File: config.mk
export PLATFORM = ihp-sg13g2
export DESIGN_NAME = systolic_job_sched
export DESIGN_NICKNAME = d
export VERILOG_FILES = /design/src/rtl/systolic_job_sched.sv
export SDC_FILE = /design/constraint.sdc
export NUM_CORES = 1
export LEC_CHECK = 0
export BUFFER_PORTS_ARGS = -buffer_cell sg13g2_buf_2
export CORE_ASPECT_RATIO = 0.7
export CORE_MARGIN = 20
export CORE_UTILIZATION = 50
export CTS_BUF_LIST = sg13g2_buf_2
export CTS_CLUSTER_DIAMETER = 50
export DETAILED_ROUTE_END_ITERATION = 12
export PLACE_DENSITY_LB_ADDON = 0.05
export SETUP_SLACK_MARGIN = 0.02
export SYNTH_ARGS = -nofsm -noshare
export SYNTH_HDL_FRONTEND = slang
export SYNTH_SLANG_ARGS = --single-unit
File: constraint.sdc
create_clock -name clk -period 1.3 [get_ports clk]
set_clock_uncertainty 0.15 [all_clocks]
set_input_delay 0.065 -clock clk [delete_from_list [all_inputs] [get_ports clk]]
set_output_delay 0.065 -clock clk [all_outputs]
set_load 0.005 [all_outputs]
File: src/rtl/systolic_job_sched.sv
// rtl/systolic_job_sched.sv - job controller and round-robin arbiter for the 2x2 systolic multiply array
// Optional RUN-state watchdog is compiled in when SA_TIMEOUT_EN is defined.
module systolic_job_sched #(
    parameter int DATA_WIDTH     = 4,
    parameter int ACC_WIDTH      = 9,
    parameter int GAP_CYCLES     = 2,
    parameter int TIMEOUT_CYCLES = 64
) (
    input  logic                    clk,
    input  logic                    rstn,
    input  logic [1:0]              req_valid,
    output logic [1:0]              req_ready,
    input  logic [4*DATA_WIDTH-1:0] req0_a,
    input  logic [4*DATA_WIDTH-1:0] req0_b,
    input  logic [4*DATA_WIDTH-1:0] req1_a,
    input  logic [4*DATA_WIDTH-1:0] req1_b,
    output logic                    rsp_valid,
    input  logic                    rsp_ready,
    output logic                    rsp_id,
    output logic [4*ACC_WIDTH-1:0]  rsp_c,
    output logic                    rsp_err,
    output logic                    sa_in_valid,
    output logic [4*DATA_WIDTH-1:0] sa_a,
    output logic [4*DATA_WIDTH-1:0] sa_b,
    input  logic                    sa_out_valid,
    input  logic [4*ACC_WIDTH-1:0]  sa_c,
    output logic                    busy
);

    // One counter serves both the GAP hold-off and the RUN watchdog.
    localparam int CNT_MAX = (TIMEOUT_CYCLES > GAP_CYCLES) ? TIMEOUT_CYCLES : GAP_CYCLES;
    localparam int CNT_W   = $clog2(CNT_MAX + 1);

    typedef enum logic [1:0] {
        S_IDLE,
        S_RUN,
        S_RESP,
        S_GAP
    } state_t;

    state_t                  state_q, state_d;
    logic                    last_grant_q, last_grant_d;
    logic                    rsp_id_q, rsp_id_d;
    logic [4*DATA_WIDTH-1:0] op_a_q, op_a_d;
    logic [4*DATA_WIDTH-1:0] op_b_q, op_b_d;
    logic [4*ACC_WIDTH-1:0]  rsp_c_q, rsp_c_d;
    logic [CNT_W-1:0]        cnt_q, cnt_d;
    logic                    grant_valid;
    logic                    grant_id;
    logic                    run_expired;

`ifdef SA_TIMEOUT_EN
    logic rsp_err_q, rsp_err_d;

    assign run_expired = (cnt_q == CNT_W'(TIMEOUT_CYCLES - 1));
    assign rsp_err     = rsp_err_q;
`else
    assign run_expired = 1'b0;
    assign rsp_err     = 1'b0;
`endif

    // Requester after last_grant wins a tie; otherwise the sole requester wins.
    always_comb begin
        grant_valid = |req_valid;
        if (&req_valid) begin
            grant_id = ~last_grant_q;
        end else begin
            grant_id = req_valid[1];
        end
    end

    always_comb begin
        state_d      = state_q;
        last_grant_d = last_grant_q;
        rsp_id_d     = rsp_id_q;
        op_a_d       = op_a_q;
        op_b_d       = op_b_q;
        rsp_c_d      = rsp_c_q;
        cnt_d        = cnt_q;
        req_ready    = 2'b00;
`ifdef SA_TIMEOUT_EN
        rsp_err_d    = rsp_err_q;
`endif
        unique case (state_q)
            S_IDLE: begin
                cnt_d = '0;
                if (grant_valid) begin
                    req_ready[grant_id] = 1'b1;
                    op_a_d       = grant_id ? req1_a : req0_a;
                    op_b_d       = grant_id ? req1_b : req0_b;
                    rsp_id_d     = grant_id;
                    last_grant_d = grant_id;
                    state_d      = S_RUN;
                end
            end
            S_RUN: begin
                cnt_d = cnt_q + CNT_W'(1);
                // A result arriving on the expiry cycle still wins.
                if (sa_out_valid) begin
                    rsp_c_d = sa_c;
                    state_d = S_RESP;
`ifdef SA_TIMEOUT_EN
                    rsp_err_d = 1'b0;
`endif
                end else if (run_expired) begin
                    rsp_c_d = '0;
                    state_d = S_RESP;
`ifdef SA_TIMEOUT_EN
                    rsp_err_d = 1'b1;
`endif
                end
            end
            S_RESP: begin
                if (rsp_ready) begin
                    cnt_d   = '0;
                    state_d = S_GAP;
                end
            end
            S_GAP: begin
                if (cnt_q == CNT_W'(GAP_CYCLES - 1)) begin
                    state_d = S_IDLE;
                end else begin
                    cnt_d = cnt_q + CNT_W'(1);
                end
            end
        endcase
    end

    always_ff @(posedge clk or negedge rstn) begin
        if (!rstn) begin
            state_q      <= S_IDLE;
            last_grant_q <= 1'b1;
            rsp_id_q     <= 1'b0;
            op_a_q       <= '0;
            op_b_q       <= '0;
            rsp_c_q      <= '0;
            cnt_q        <= '0;
`ifdef SA_TIMEOUT_EN
            rsp_err_q    <= 1'b0;
`endif
        end else begin
            state_q      <= state_d;
            last_grant_q <= last_grant_d;
            rsp_id_q     <= rsp_id_d;
            op_a_q       <= op_a_d;
            op_b_q       <= op_b_d;
            rsp_c_q      <= rsp_c_d;
            cnt_q        <= cnt_d;
`ifdef SA_TIMEOUT_EN
            rsp_err_q    <= rsp_err_d;
`endif
        end
    end

    assign sa_in_valid = (state_q == S_RUN);
    assign rsp_valid   = (state_q == S_RESP);
    assign busy        = (state_q != S_IDLE);
    assign sa_a        = op_a_q;
    assign sa_b        = op_b_q;
    assign rsp_id      = rsp_id_q;
    assign rsp_c       = rsp_c_q;

endmodule
==> flow_metrics.tcl, run 1 <==
set metrics [dict create \
    nNetsFinal 798 \
    drt_iter0_markers 233 \
    ys_ff_latch 79 \
    min_from "sa_c[27]" \
    setup_viol 0 \
    gp_congestion 0.6049 \
    synthCells 340 \
    dp_cells 555 \
    synth.distinct_cells 32 \
    synth_area_mm2 0.006900 \
    cts_tree "built" \
    cpLargestDelayFamily "buffers and inverters" \
    synth_area_leader_cell "dfrbpq_1" \
    slowest_stage "dfrbpq_2" \
    rows 25 \
    synth_flop_cell "dfrbpq_1" \
    power.total_mw 8.029 \
    cap_viol_max_count 0 \
    grtUsageTotal_pct 10.99 \
    grt_pass1_vias 4334 \
    io_pins 181 \
    slew_violations 0 \
    period_minus_slack_ps 1286 \
    p_per_area_mw_per_mm2 750.4 \
    top_layer "Metal5" \
    antenna_left 0 \
    rsz0062_at_grt "true" \
    dp_hpwl_um 14500 \
    grt_max_degree 17 \
    via_per_inst 5.864 \
    finalCritPeriodShare_pct 98.95 \
    diodes 0 \
    max_freq_mhz 777.4 \
    vias 4052 \
    numCtsBuffers 17 \
    clk_latency_ps 320 \
    cts_sinks 79 \
    cellLeakagePower_nw 264.3 \
    coreArea_mm2 0.01325 \
    syn2layout_area_growth_pct 55.06 \
    drive_above_1_share_pct 33.43 \
    cp-end-kind "primary output" \
    cts-root-buf "buf_2" \
    clk_pin_slew_ps 70 \
    worst_pin_slew_ps 270.3 \
    drc 0 \
    worstPathMaxFanout 5 \
    hold_end "rsp_c[27]" \
    synth_warnings 1 \
    r2r_slack_ps 50 \
    drv_fanout 1 \
    status "finished, violations left" \
    violations "max-fanout violations" \
    final_util_pct 80.78 \
    fin_ws_ps 13.67 \
    place_ws_ps -41.85 \
    die_h_um 138.3 \
    h-tree-depth 4 \
    synth_nets 446 \
    overflow 0 \
    required_ps 1090 \
    max-vdd-ir-drop_mv 8.814 \
    arrival_ps 1070 \
    start_util_pct 52.10 \
    rr_worst_depth 6 \
    wl_metal4_um 668 \
    hold_slack_ps 141.4 \
    hold_violations 0 \
    grt_pass1_wl_um 31320 \
    synth_common_cells "dfrbpq_1 (79), nand4_1 (69), nand3_1 (37), mux2_1 (36), o21ai_1 (36)" \
    cp_slowest_stage_delay_ps 210 \
    clock_path_buffers 2 \
    wl_metal3_um 8667 \
    antenna_found_initial 0 \
    timing.rr.end "sa_b[11]" \
    wirelength_metal2_um 11360 \
    min_path_cells 3 \
    fin_area_mm2 0.01070 \
    cp.buffers_inverters 3 \
    slew-limit-headroom_pct 89.22 \
    tap_cells 0 \
    r2r-start "state_q[0]" \
    cp_cell_sequence "nor2_2, buf_2, buf_8, and3_1, buf_2" \
    stdcell_count 691 \
    port_buffers 179 \
    synth_area_leaders "dfrbpq_1 (56%), nand4_1 (11%), mux2_1 (9.5%), nand3_1 (4.9%), o21ai_1 (4.7%)" \
    yosysSeqAreaShare_pct 56.09 \
    start_kind "register" \
    routedWlPerCell_um 30.05 \
    cpMostUsedCell "buf_2" \
    die_w_um 180.4 \
    netlist.area_leader.share_pct 56.09 \
    first_pass_iters 6 \
    die_area_mm2 0.02495 \
    finalSetupTns_ps 0 \
    post-synth-top-count-cell "dfrbpq_1" \
    syn_area_per_cell_um2 20.29 \
    placed_area_mm2 0.008644 \
    hold_path.class "input port to register" \
    wl_um 20760 \
    worst-setup-path-type "register to primary output" \
]
## power breakdown
| part | total [mW] | internal, mW | switching, mW |
|---|---|---|---|
| clock network | 0.771 | 0.257 | 0.514 |
| registers | 5.12 | 4.71 | 0.416 |
| logic | 2.13 | 1.23 | 0.906 |
## repair_timing
action	in CTS	in global routing
pin swaps	1	2
hold endpoints to repair	104	0
setup endpoints to repair	12	33
hold buffers	105	0
resized for setup	8	10
cloned	0	0
setup buffers	2	12
## flip-flops by register name, summed over array words and instances (netlist names)
signal        flops
rsp_c            36
last_grant_q      1
sa_a             16
rsp_id            1
state_q           2
sa_b             16
cnt_q             7
## cell type report
| type | count | area [um2] |
|---|---|---|
| fillers | 494 | 2546 |
| clock inverters | 1 | 5.443 |
| inverters | 5 | 30.84 |
| clock buffers | 17 | 154.2 |
| repair buffers | 367 | 4062 |
| tie cells | 1 | 7.258 |
| multi-input cells | 221 | 2567 |
| flip-flops and latches | 79 | 3872 |
## worst reg2reg max path, stage by stage (launching register included)
cell and delay [ps]:
dfrbpq_2 210, nor2_2 140, buf_8 120, buf_1 120
buf_2 150, nand4_1 150, nand3_1 80
## cells by family after synthesis
| group | Yosys count | synth area share [%] |
|---|---|---|
| other cells | 1 | 0.1052 |
| flops | 79 | 56.09 |
| compound gates | 42 | 5.758 |
| simple gates | 140 | 21.25 |
| xor+xnor | 3 | 0.6311 |
| buf+inv | 39 | 6.705 |
| mux | 36 | 9.466 |
## how the worst max path moves through the flow
stage	to	slack, ps	startpoint	cells after the start
2_1_floorplan	rsp_c[0]	320	state_q[0]	5
3_3_place_gp	rsp_c[20]	100	state_q[1]	5
3_5_place_dp	rsp_c[33]	-40	state_q[1]	6
4_1_cts	req_ready[0]	7	state_q[0]	4
5_1_grt	req_ready[0]	-80	state_q[0]	5
6_report	req_ready[0]	10	state_q[0]	5
## per-layer routing
layer,global-route usage (%),vias up
Metal1,-,2041
Metal2,28.37,1921
Metal3,16.29,86
Metal4,0.7065,4
Metal5,0.1666,-
## cell usage in the layout (no fill, tap or decap)
master	n
xor2_1	3
dfrbpq_1	78
and4_1	1
or3_1	1
a21o_1	4
or4_1	1
a22oi_1	1
o21ai_1	36
nand2b_1	2
nor4_2	1
nand2b_2	1
nor2_2	4
and3_1	2
buf_2	211
buf_8	4
tielo	1
nand4_1	69
or2_1	1
nand2_1	3
buf_4	4
buf_1	60
inv_2	2
dfrbpq_2	1
mux2_1	36
nand3b_1	8
dlygate4sd3_1	105
nand2_2	2
nor2b_1	4
nor2b_2	1
nor3_1	2
a21oi_1	1
nand3_1	37
inv_1	4
(Power assumes the default switching activity.)
==> run 2: changes to the inputs <==
--- a/config.mk
+++ b/config.mk
@@ -13,7 +13,7 @@
 export CTS_CLUSTER_DIAMETER = 50
 export DETAILED_ROUTE_END_ITERATION = 12
 export PLACE_DENSITY_LB_ADDON = 0.05
-export SETUP_SLACK_MARGIN = 0.02
+export SETUP_SLACK_MARGIN = 0.2
 export SYNTH_ARGS = -nofsm -noshare
 export SYNTH_HDL_FRONTEND = slang
 export SYNTH_SLANG_ARGS = --single-unit
==> run 2 against run 1 <==
The flow finishes with violations (max-fanout violations, negative setup slack). First-iteration DRC count is 120% higher. Sequential cell count unchanged. Combinational power rose by 16%. Final cell count rose by 5.6%. Maximum frequency is 1.8% lower. Global-route usage is 0.67 points higher. Worst setup slack lost 24 ps. Clock power rose by 4.9%. Register-to-register slack got worse by 60 ps. Critical path type is now register to register. Highest routed layer unchanged.
==> flow_metrics.tcl, run 2 (synthesized netlist as in run 1, its figures left out) <==
set metrics [dict create \
    tap_cells 0 \
    cp-end-kind "register" \
    overflow 0 \
    cts_tree "built" \
    wl_um 26050 \
    layout.cells.most_common "buf_2" \
    drc 0 \
    die_h_um 138.3 \
    worst-setup-path-type "register to register" \
    nNetsFinal 837 \
    clock_path_buffers 2 \
    grt_pass1_wl_um 33050 \
    diodes 0 \
    finalSetupTns_ps -10.44 \
    fin_ws_ps -10.44 \
    vias 4784 \
    die_area_mm2 0.02495 \
    rsz0062_at_grt "true" \
    violations "max-fanout violations, negative setup slack" \
    cts_sinks 79 \
    status "finished, violations left" \
    placed_area_mm2 0.008644 \
    timing.rr.end "rsp_id" \
    antenna_found_initial 0 \
    n_fill_cell 333 \
    antenna_left 0 \
    slew-limit-headroom_pct 89.84 \
    grtUsagemetal4_pct 0.5978 \
    drt_iter0_markers 509 \
    period_minus_slack_ps 1310 \
    drive_above_1_share_pct 36.03 \
    routedWlPerCell_um 35.68 \
    max_freq_mhz 763.1 \
    grt_use_metal2_pct 30.38 \
    wl_metal4_um 2086 \
    clk_pin_slew_ps 70 \
    final_cell_mix "buf_2 (211), dlygate4sd3_1 (116), dfrbpq_1 (78), nand4_1 (69), buf_1 (59)" \
    port_buffers 179 \
    syn2layout_area_growth_pct 72.76 \
    grtUsageTotal_pct 11.65 \
    wl_metal3_um 10270 \
    wirelength_metal2_um 13670 \
    drv_fanout 1 \
    dp_hpwl_um 14500 \
    cts-root-buf "buf_2" \
    slew_violations 0 \
    use_metal3_pct 17.34 \
    cpMostUsedCell "buf_1" \
    cp_slowest_stage_delay_ps 210 \
    grt_pass1_vias 4412 \
    finalCritPeriodShare_pct 100.8 \
    grt_max_degree 17 \
    hold_path.class "input port to register" \
    rr_worst_depth 11 \
    cp-startpoint "state_q[0]" \
    cap_viol_max_count 0 \
    worst_pin_slew_ps 254.8 \
    start_kind "register" \
    arrival_ps 1380 \
    rows 25 \
    first_pass_iters 4 \
    grt-busiest-layer "Metal2" \
    slowest_stage "dfrbpq_2" \
    endpoint "rsp_id" \
    r2r_slack_ps -10 \
    cp_cell_sequence "nor2_2, buf_8, buf_16, buf_8, and3_1, buf_1, buf_1, buf_1, buf_1, buf_1, a21o_1" \
    max-vdd-ir-drop_mv 8.475 \
    clk_latency_ps 330 \
    setup_viol 1 \
    h-tree-depth 4 \
    r2r-start "state_q[0]" \
    hold_violations 0 \
    fin_area_mm2 0.01192 \
    worstPathMaxFanout 5 \
    start_util_pct 52.10 \
    p_per_area_mw_per_mm2 708.1 \
    required_ps 1370 \
    io_pins 181 \
    largest_register_ffs 36 \
    coreArea_mm2 0.01325 \
    die_w_um 180.4 \
    via_per_inst 6.553 \
    cellLeakagePower_nw 240.8 \
    numCtsBuffers 17 \
    gp_congestion 0.6049 \
]
[run 2: worst min-delay path by stage]
stage,start,to,slack [ps],cells after the start
after floorplan,rstn,cnt_q[0],10,0
after global placement,sa_c[20],rsp_c[20],100,2
after detailed placement,sa_c[28],rsp_c[28],110,2
after CTS,req_valid[1],sa_b[4],-160,3
after global routing,req_valid[1],sa_b[2],-9,4
final,req_valid[1],sa_b[2],30,4
[run 2: routing by layer]
layer   up-vias  part of all wire, %
Metal1     2127                    -
Metal2     2362                   52
Metal3      291                   39
Metal4        4                  8.0
Metal5        -                0.092
[run 2: what timing repair did]
item,4_1_cts,5_1_grt
hold buffers,112,4
setup buffers,18,23
hold endpoints to repair,104,6
endpoints found under the setup margin,65,81
resized for setup,41,65
pin swaps,7,68
[run 2: critical path, delay by kind of cell (launching register included)]
kind | cells | cell delay [ps]
AO/OA/AOI/OAI | 1 | 60
buffers and inverters | 8 | 580
AND/OR/NAND/NOR | 2 | 200
flip-flops | 1 | 210
[run 2: cell type report]
cell class,count,area (um2),share of cell area [%]
clock inverters,1,5.443,0.04566
inverters,5,45.36,0.3805
tie cells,1,7.258,0.06088
repair buffers,406,5255,44.08
multi-input cells,221,2582,21.66
flip-flops and latches,79,3872,32.48
clock buffers,17,154.2,1.294
[run 2: metrics by stage]
stage	hold WS (ps)	cells	setup WS, ps	utilization [%]	power (mW)
global route	-8.951	730	-89.10	90.00	8.752
detailed placement	105.5	555	-41.85	65.26	7.026
finish	34.63	730	-10.44	90.00	8.441
floorplan	12.01	340	320.6	-	5.854
global placement	103.9	553	102.3	65.15	6.974
CTS	-157.2	703	42.43	83.23	8.025
[run 2: report_power, final]
| group | total, mW | internal [mW] | switching, mW |
|---|---|---|---|
| Clock | 0.809 | 0.257 | 0.551 |
| Combinational | 2.47 | 1.40 | 1.08 |
| Sequential | 5.16 | 4.70 | 0.456 |
| Total | 8.44 | 6.36 | 2.08 |
==> run 3: changes to the inputs <==
--- a/config.mk
+++ b/config.mk
@@ -12,6 +12,7 @@
 export CTS_BUF_LIST = sg13g2_buf_2
 export CTS_CLUSTER_DIAMETER = 50
 export DETAILED_ROUTE_END_ITERATION = 12
+export MAX_ROUTING_LAYER = Metal4
 export PLACE_DENSITY_LB_ADDON = 0.05
 export SETUP_SLACK_MARGIN = 0.2
 export SYNTH_ARGS = -nofsm -noshare
==> run 3 against run 2 <==
The run still ends with max-fanout violations, negative setup slack unresolved. Via count is 0.50% lower. Die area stayed put. Worst setup slack worse by 67 ps. Critical path type is now input port to register.
==> flow_metrics.tcl, run 3 (synthesized netlist as in run 1, its figures left out) <==
set metrics [dict create \
    status "finished, violations left" \
    violations "max-fanout violations, negative setup slack" \
    worst_pin_slew_ps 254.6 \
    wl_metal3_um 10210 \
    largest_register_ffs 36 \
    die_w_um 180.4 \
    coreArea_mm2 0.01325 \
    final_util_pct 90.14 \
    period_minus_slack_ps 1378 \
    grtUsageTotal_pct 16.22 \
    n_fill_cell 334 \
    start_kind "input port" \
    rsz0062_at_grt "true" \
    finalCritPeriodShare_pct 106.0 \
    clk_latency_ps 340 \
    rows 25 \
    antenna_found_initial 0 \
    die_area_mm2 0.02495 \
    h-tree-depth 4 \
    cts-root-buf "buf_2" \
    cp_slowest_stage_delay_ps 480 \
    tap_cells 0 \
    vias 4760 \
    cts_sinks 79 \
    slew-limit-headroom_pct 89.84 \
    top_layer "Metal4" \
    cpMostUsedCell "dlygate4sd3_1" \
    dp_hpwl_um 14500 \
    grt_pass1_vias 4449 \
    wl_metal4_um 1960 \
    numCtsBuffers 17 \
    hold_path.class "input port to register" \
    p_per_area_mw_per_mm2 706.1 \
    diodes 0 \
    wl_um 25510 \
    grt_max_degree 17 \
    worstPathMaxFanout 5 \
    nNetsFinal 838 \
    power.total_mw 8.430 \
    gp_congestion 0.7592 \
    drive_above_1_share_pct 36.11 \
    wirelength_metal2_um 13350 \
    final_cell_mix "buf_2 (212), dlygate4sd3_1 (117), dfrbpq_1 (78), nand4_1 (69), buf_1 (58)" \
    slew_violations 0 \
    drc 0 \
    io_pins 181 \
    layout.cells.most_common "buf_2" \
    cp-end-kind "register" \
    arrival_ps 1440 \
    cellLeakagePower_nw 238.1 \
    drv_fanout 1 \
    grt_pass1_wl_um 33230 \
    finalSetupTns_ps -103.3 \
    cts_tree "built" \
    max-vdd-ir-drop_mv 8.400 \
    start_util_pct 52.10 \
    max_freq_mhz 725.9 \
    first_pass_iters 4 \
    overflow 0 \
    antenna_left 0 \
    routedWlPerCell_um 34.90 \
    setup_viol 3 \
    cap_viol_max_count 0 \
    clk_pin_slew_ps 70 \
    fin_ws_ps -77.55 \
    clock_path_buffers 2 \
    cp_cell_sequence "buf_2, dlygate4sd3_1, nor2_2, dlygate4sd3_1, o21ai_1, nand3_1" \
    worst-setup-path-type "input port to register" \
    die_h_um 138.3 \
    port_buffers 179 \
    drt_iter0_markers 411 \
    syn2layout_area_growth_pct 73.02 \
    hold_violations 0 \
    slowest_stage "dlygate4sd3_1" \
    place_ws_ps -41.85 \
    via_per_inst 6.512 \
    required_ps 1360 \
]
## run 3: metal layers
metal	global-route usage [%]	up-vias
Metal2	30.29	2330
Metal1	-	2129
Metal5	-	-
Metal4	0.5978	0
Metal3	17.38	301
## run 3: cell type report
type / count / area [um2] / share of cell area (%)
multi-input combinational: 221 / 2582 / 21.63
clock buffer: 17 / 154.2 / 1.292
inverter: 5 / 45.36 / 0.3799
timing repair buffer: 407 / 5273 / 44.16
sequential: 79 / 3872 / 32.43
tie: 1 / 7.258 / 0.06079
clock inverter: 1 / 5.443 / 0.04559
## run 3: path summary, 6_finish.rpt
check,end,depth (start not counted),slack [ps],startpoint
max,sa_b[0],6,-80,req_valid[1]
min,last_grant_q,4,7,req_valid[0]
max reg2reg,sa_b[11],9,0,state_q[1]
min reg2reg,rsp_c[20],1,170,rsp_c[20]
max in group asynchronous,sa_a[1],4,330,rstn
min in group asynchronous,rsp_c[22],3,340,rstn
## run 3: report_power, final
part	total [mW]	switching, mW	internal (mW)
clock	0.810	0.552	0.258
combinational	2.46	1.06	1.40
sequential	5.16	0.453	4.70
## run 3: timing repair
item,4_1_cts,5_1_grt
resized for setup,41,66
setup buffers,18,23
hold buffers,112,5
pin swaps,7,69
hold endpoints to repair,104,7
setup endpoints to repair,65,81
## run 3: worst max-delay path, delay by kind of cell
| kind | cells | cell delay, ps |
|---|---|---|
| and+or+nand+nor | 2 | 210 |
| buffers and inverters | 3 | 1000 |
| AOI/OAI and AO/OA | 1 | 170 |
## run 3: metrics by stage
step	hold WS (ps)	cell area, um2	std cells
floorplan	12.01	6900	340
global placement	103.9	8629	553
detailed placement	105.5	8644	555
CTS	-157.2	11020	703
global route	-26.01	11940	731
finish	7.130	11940	731
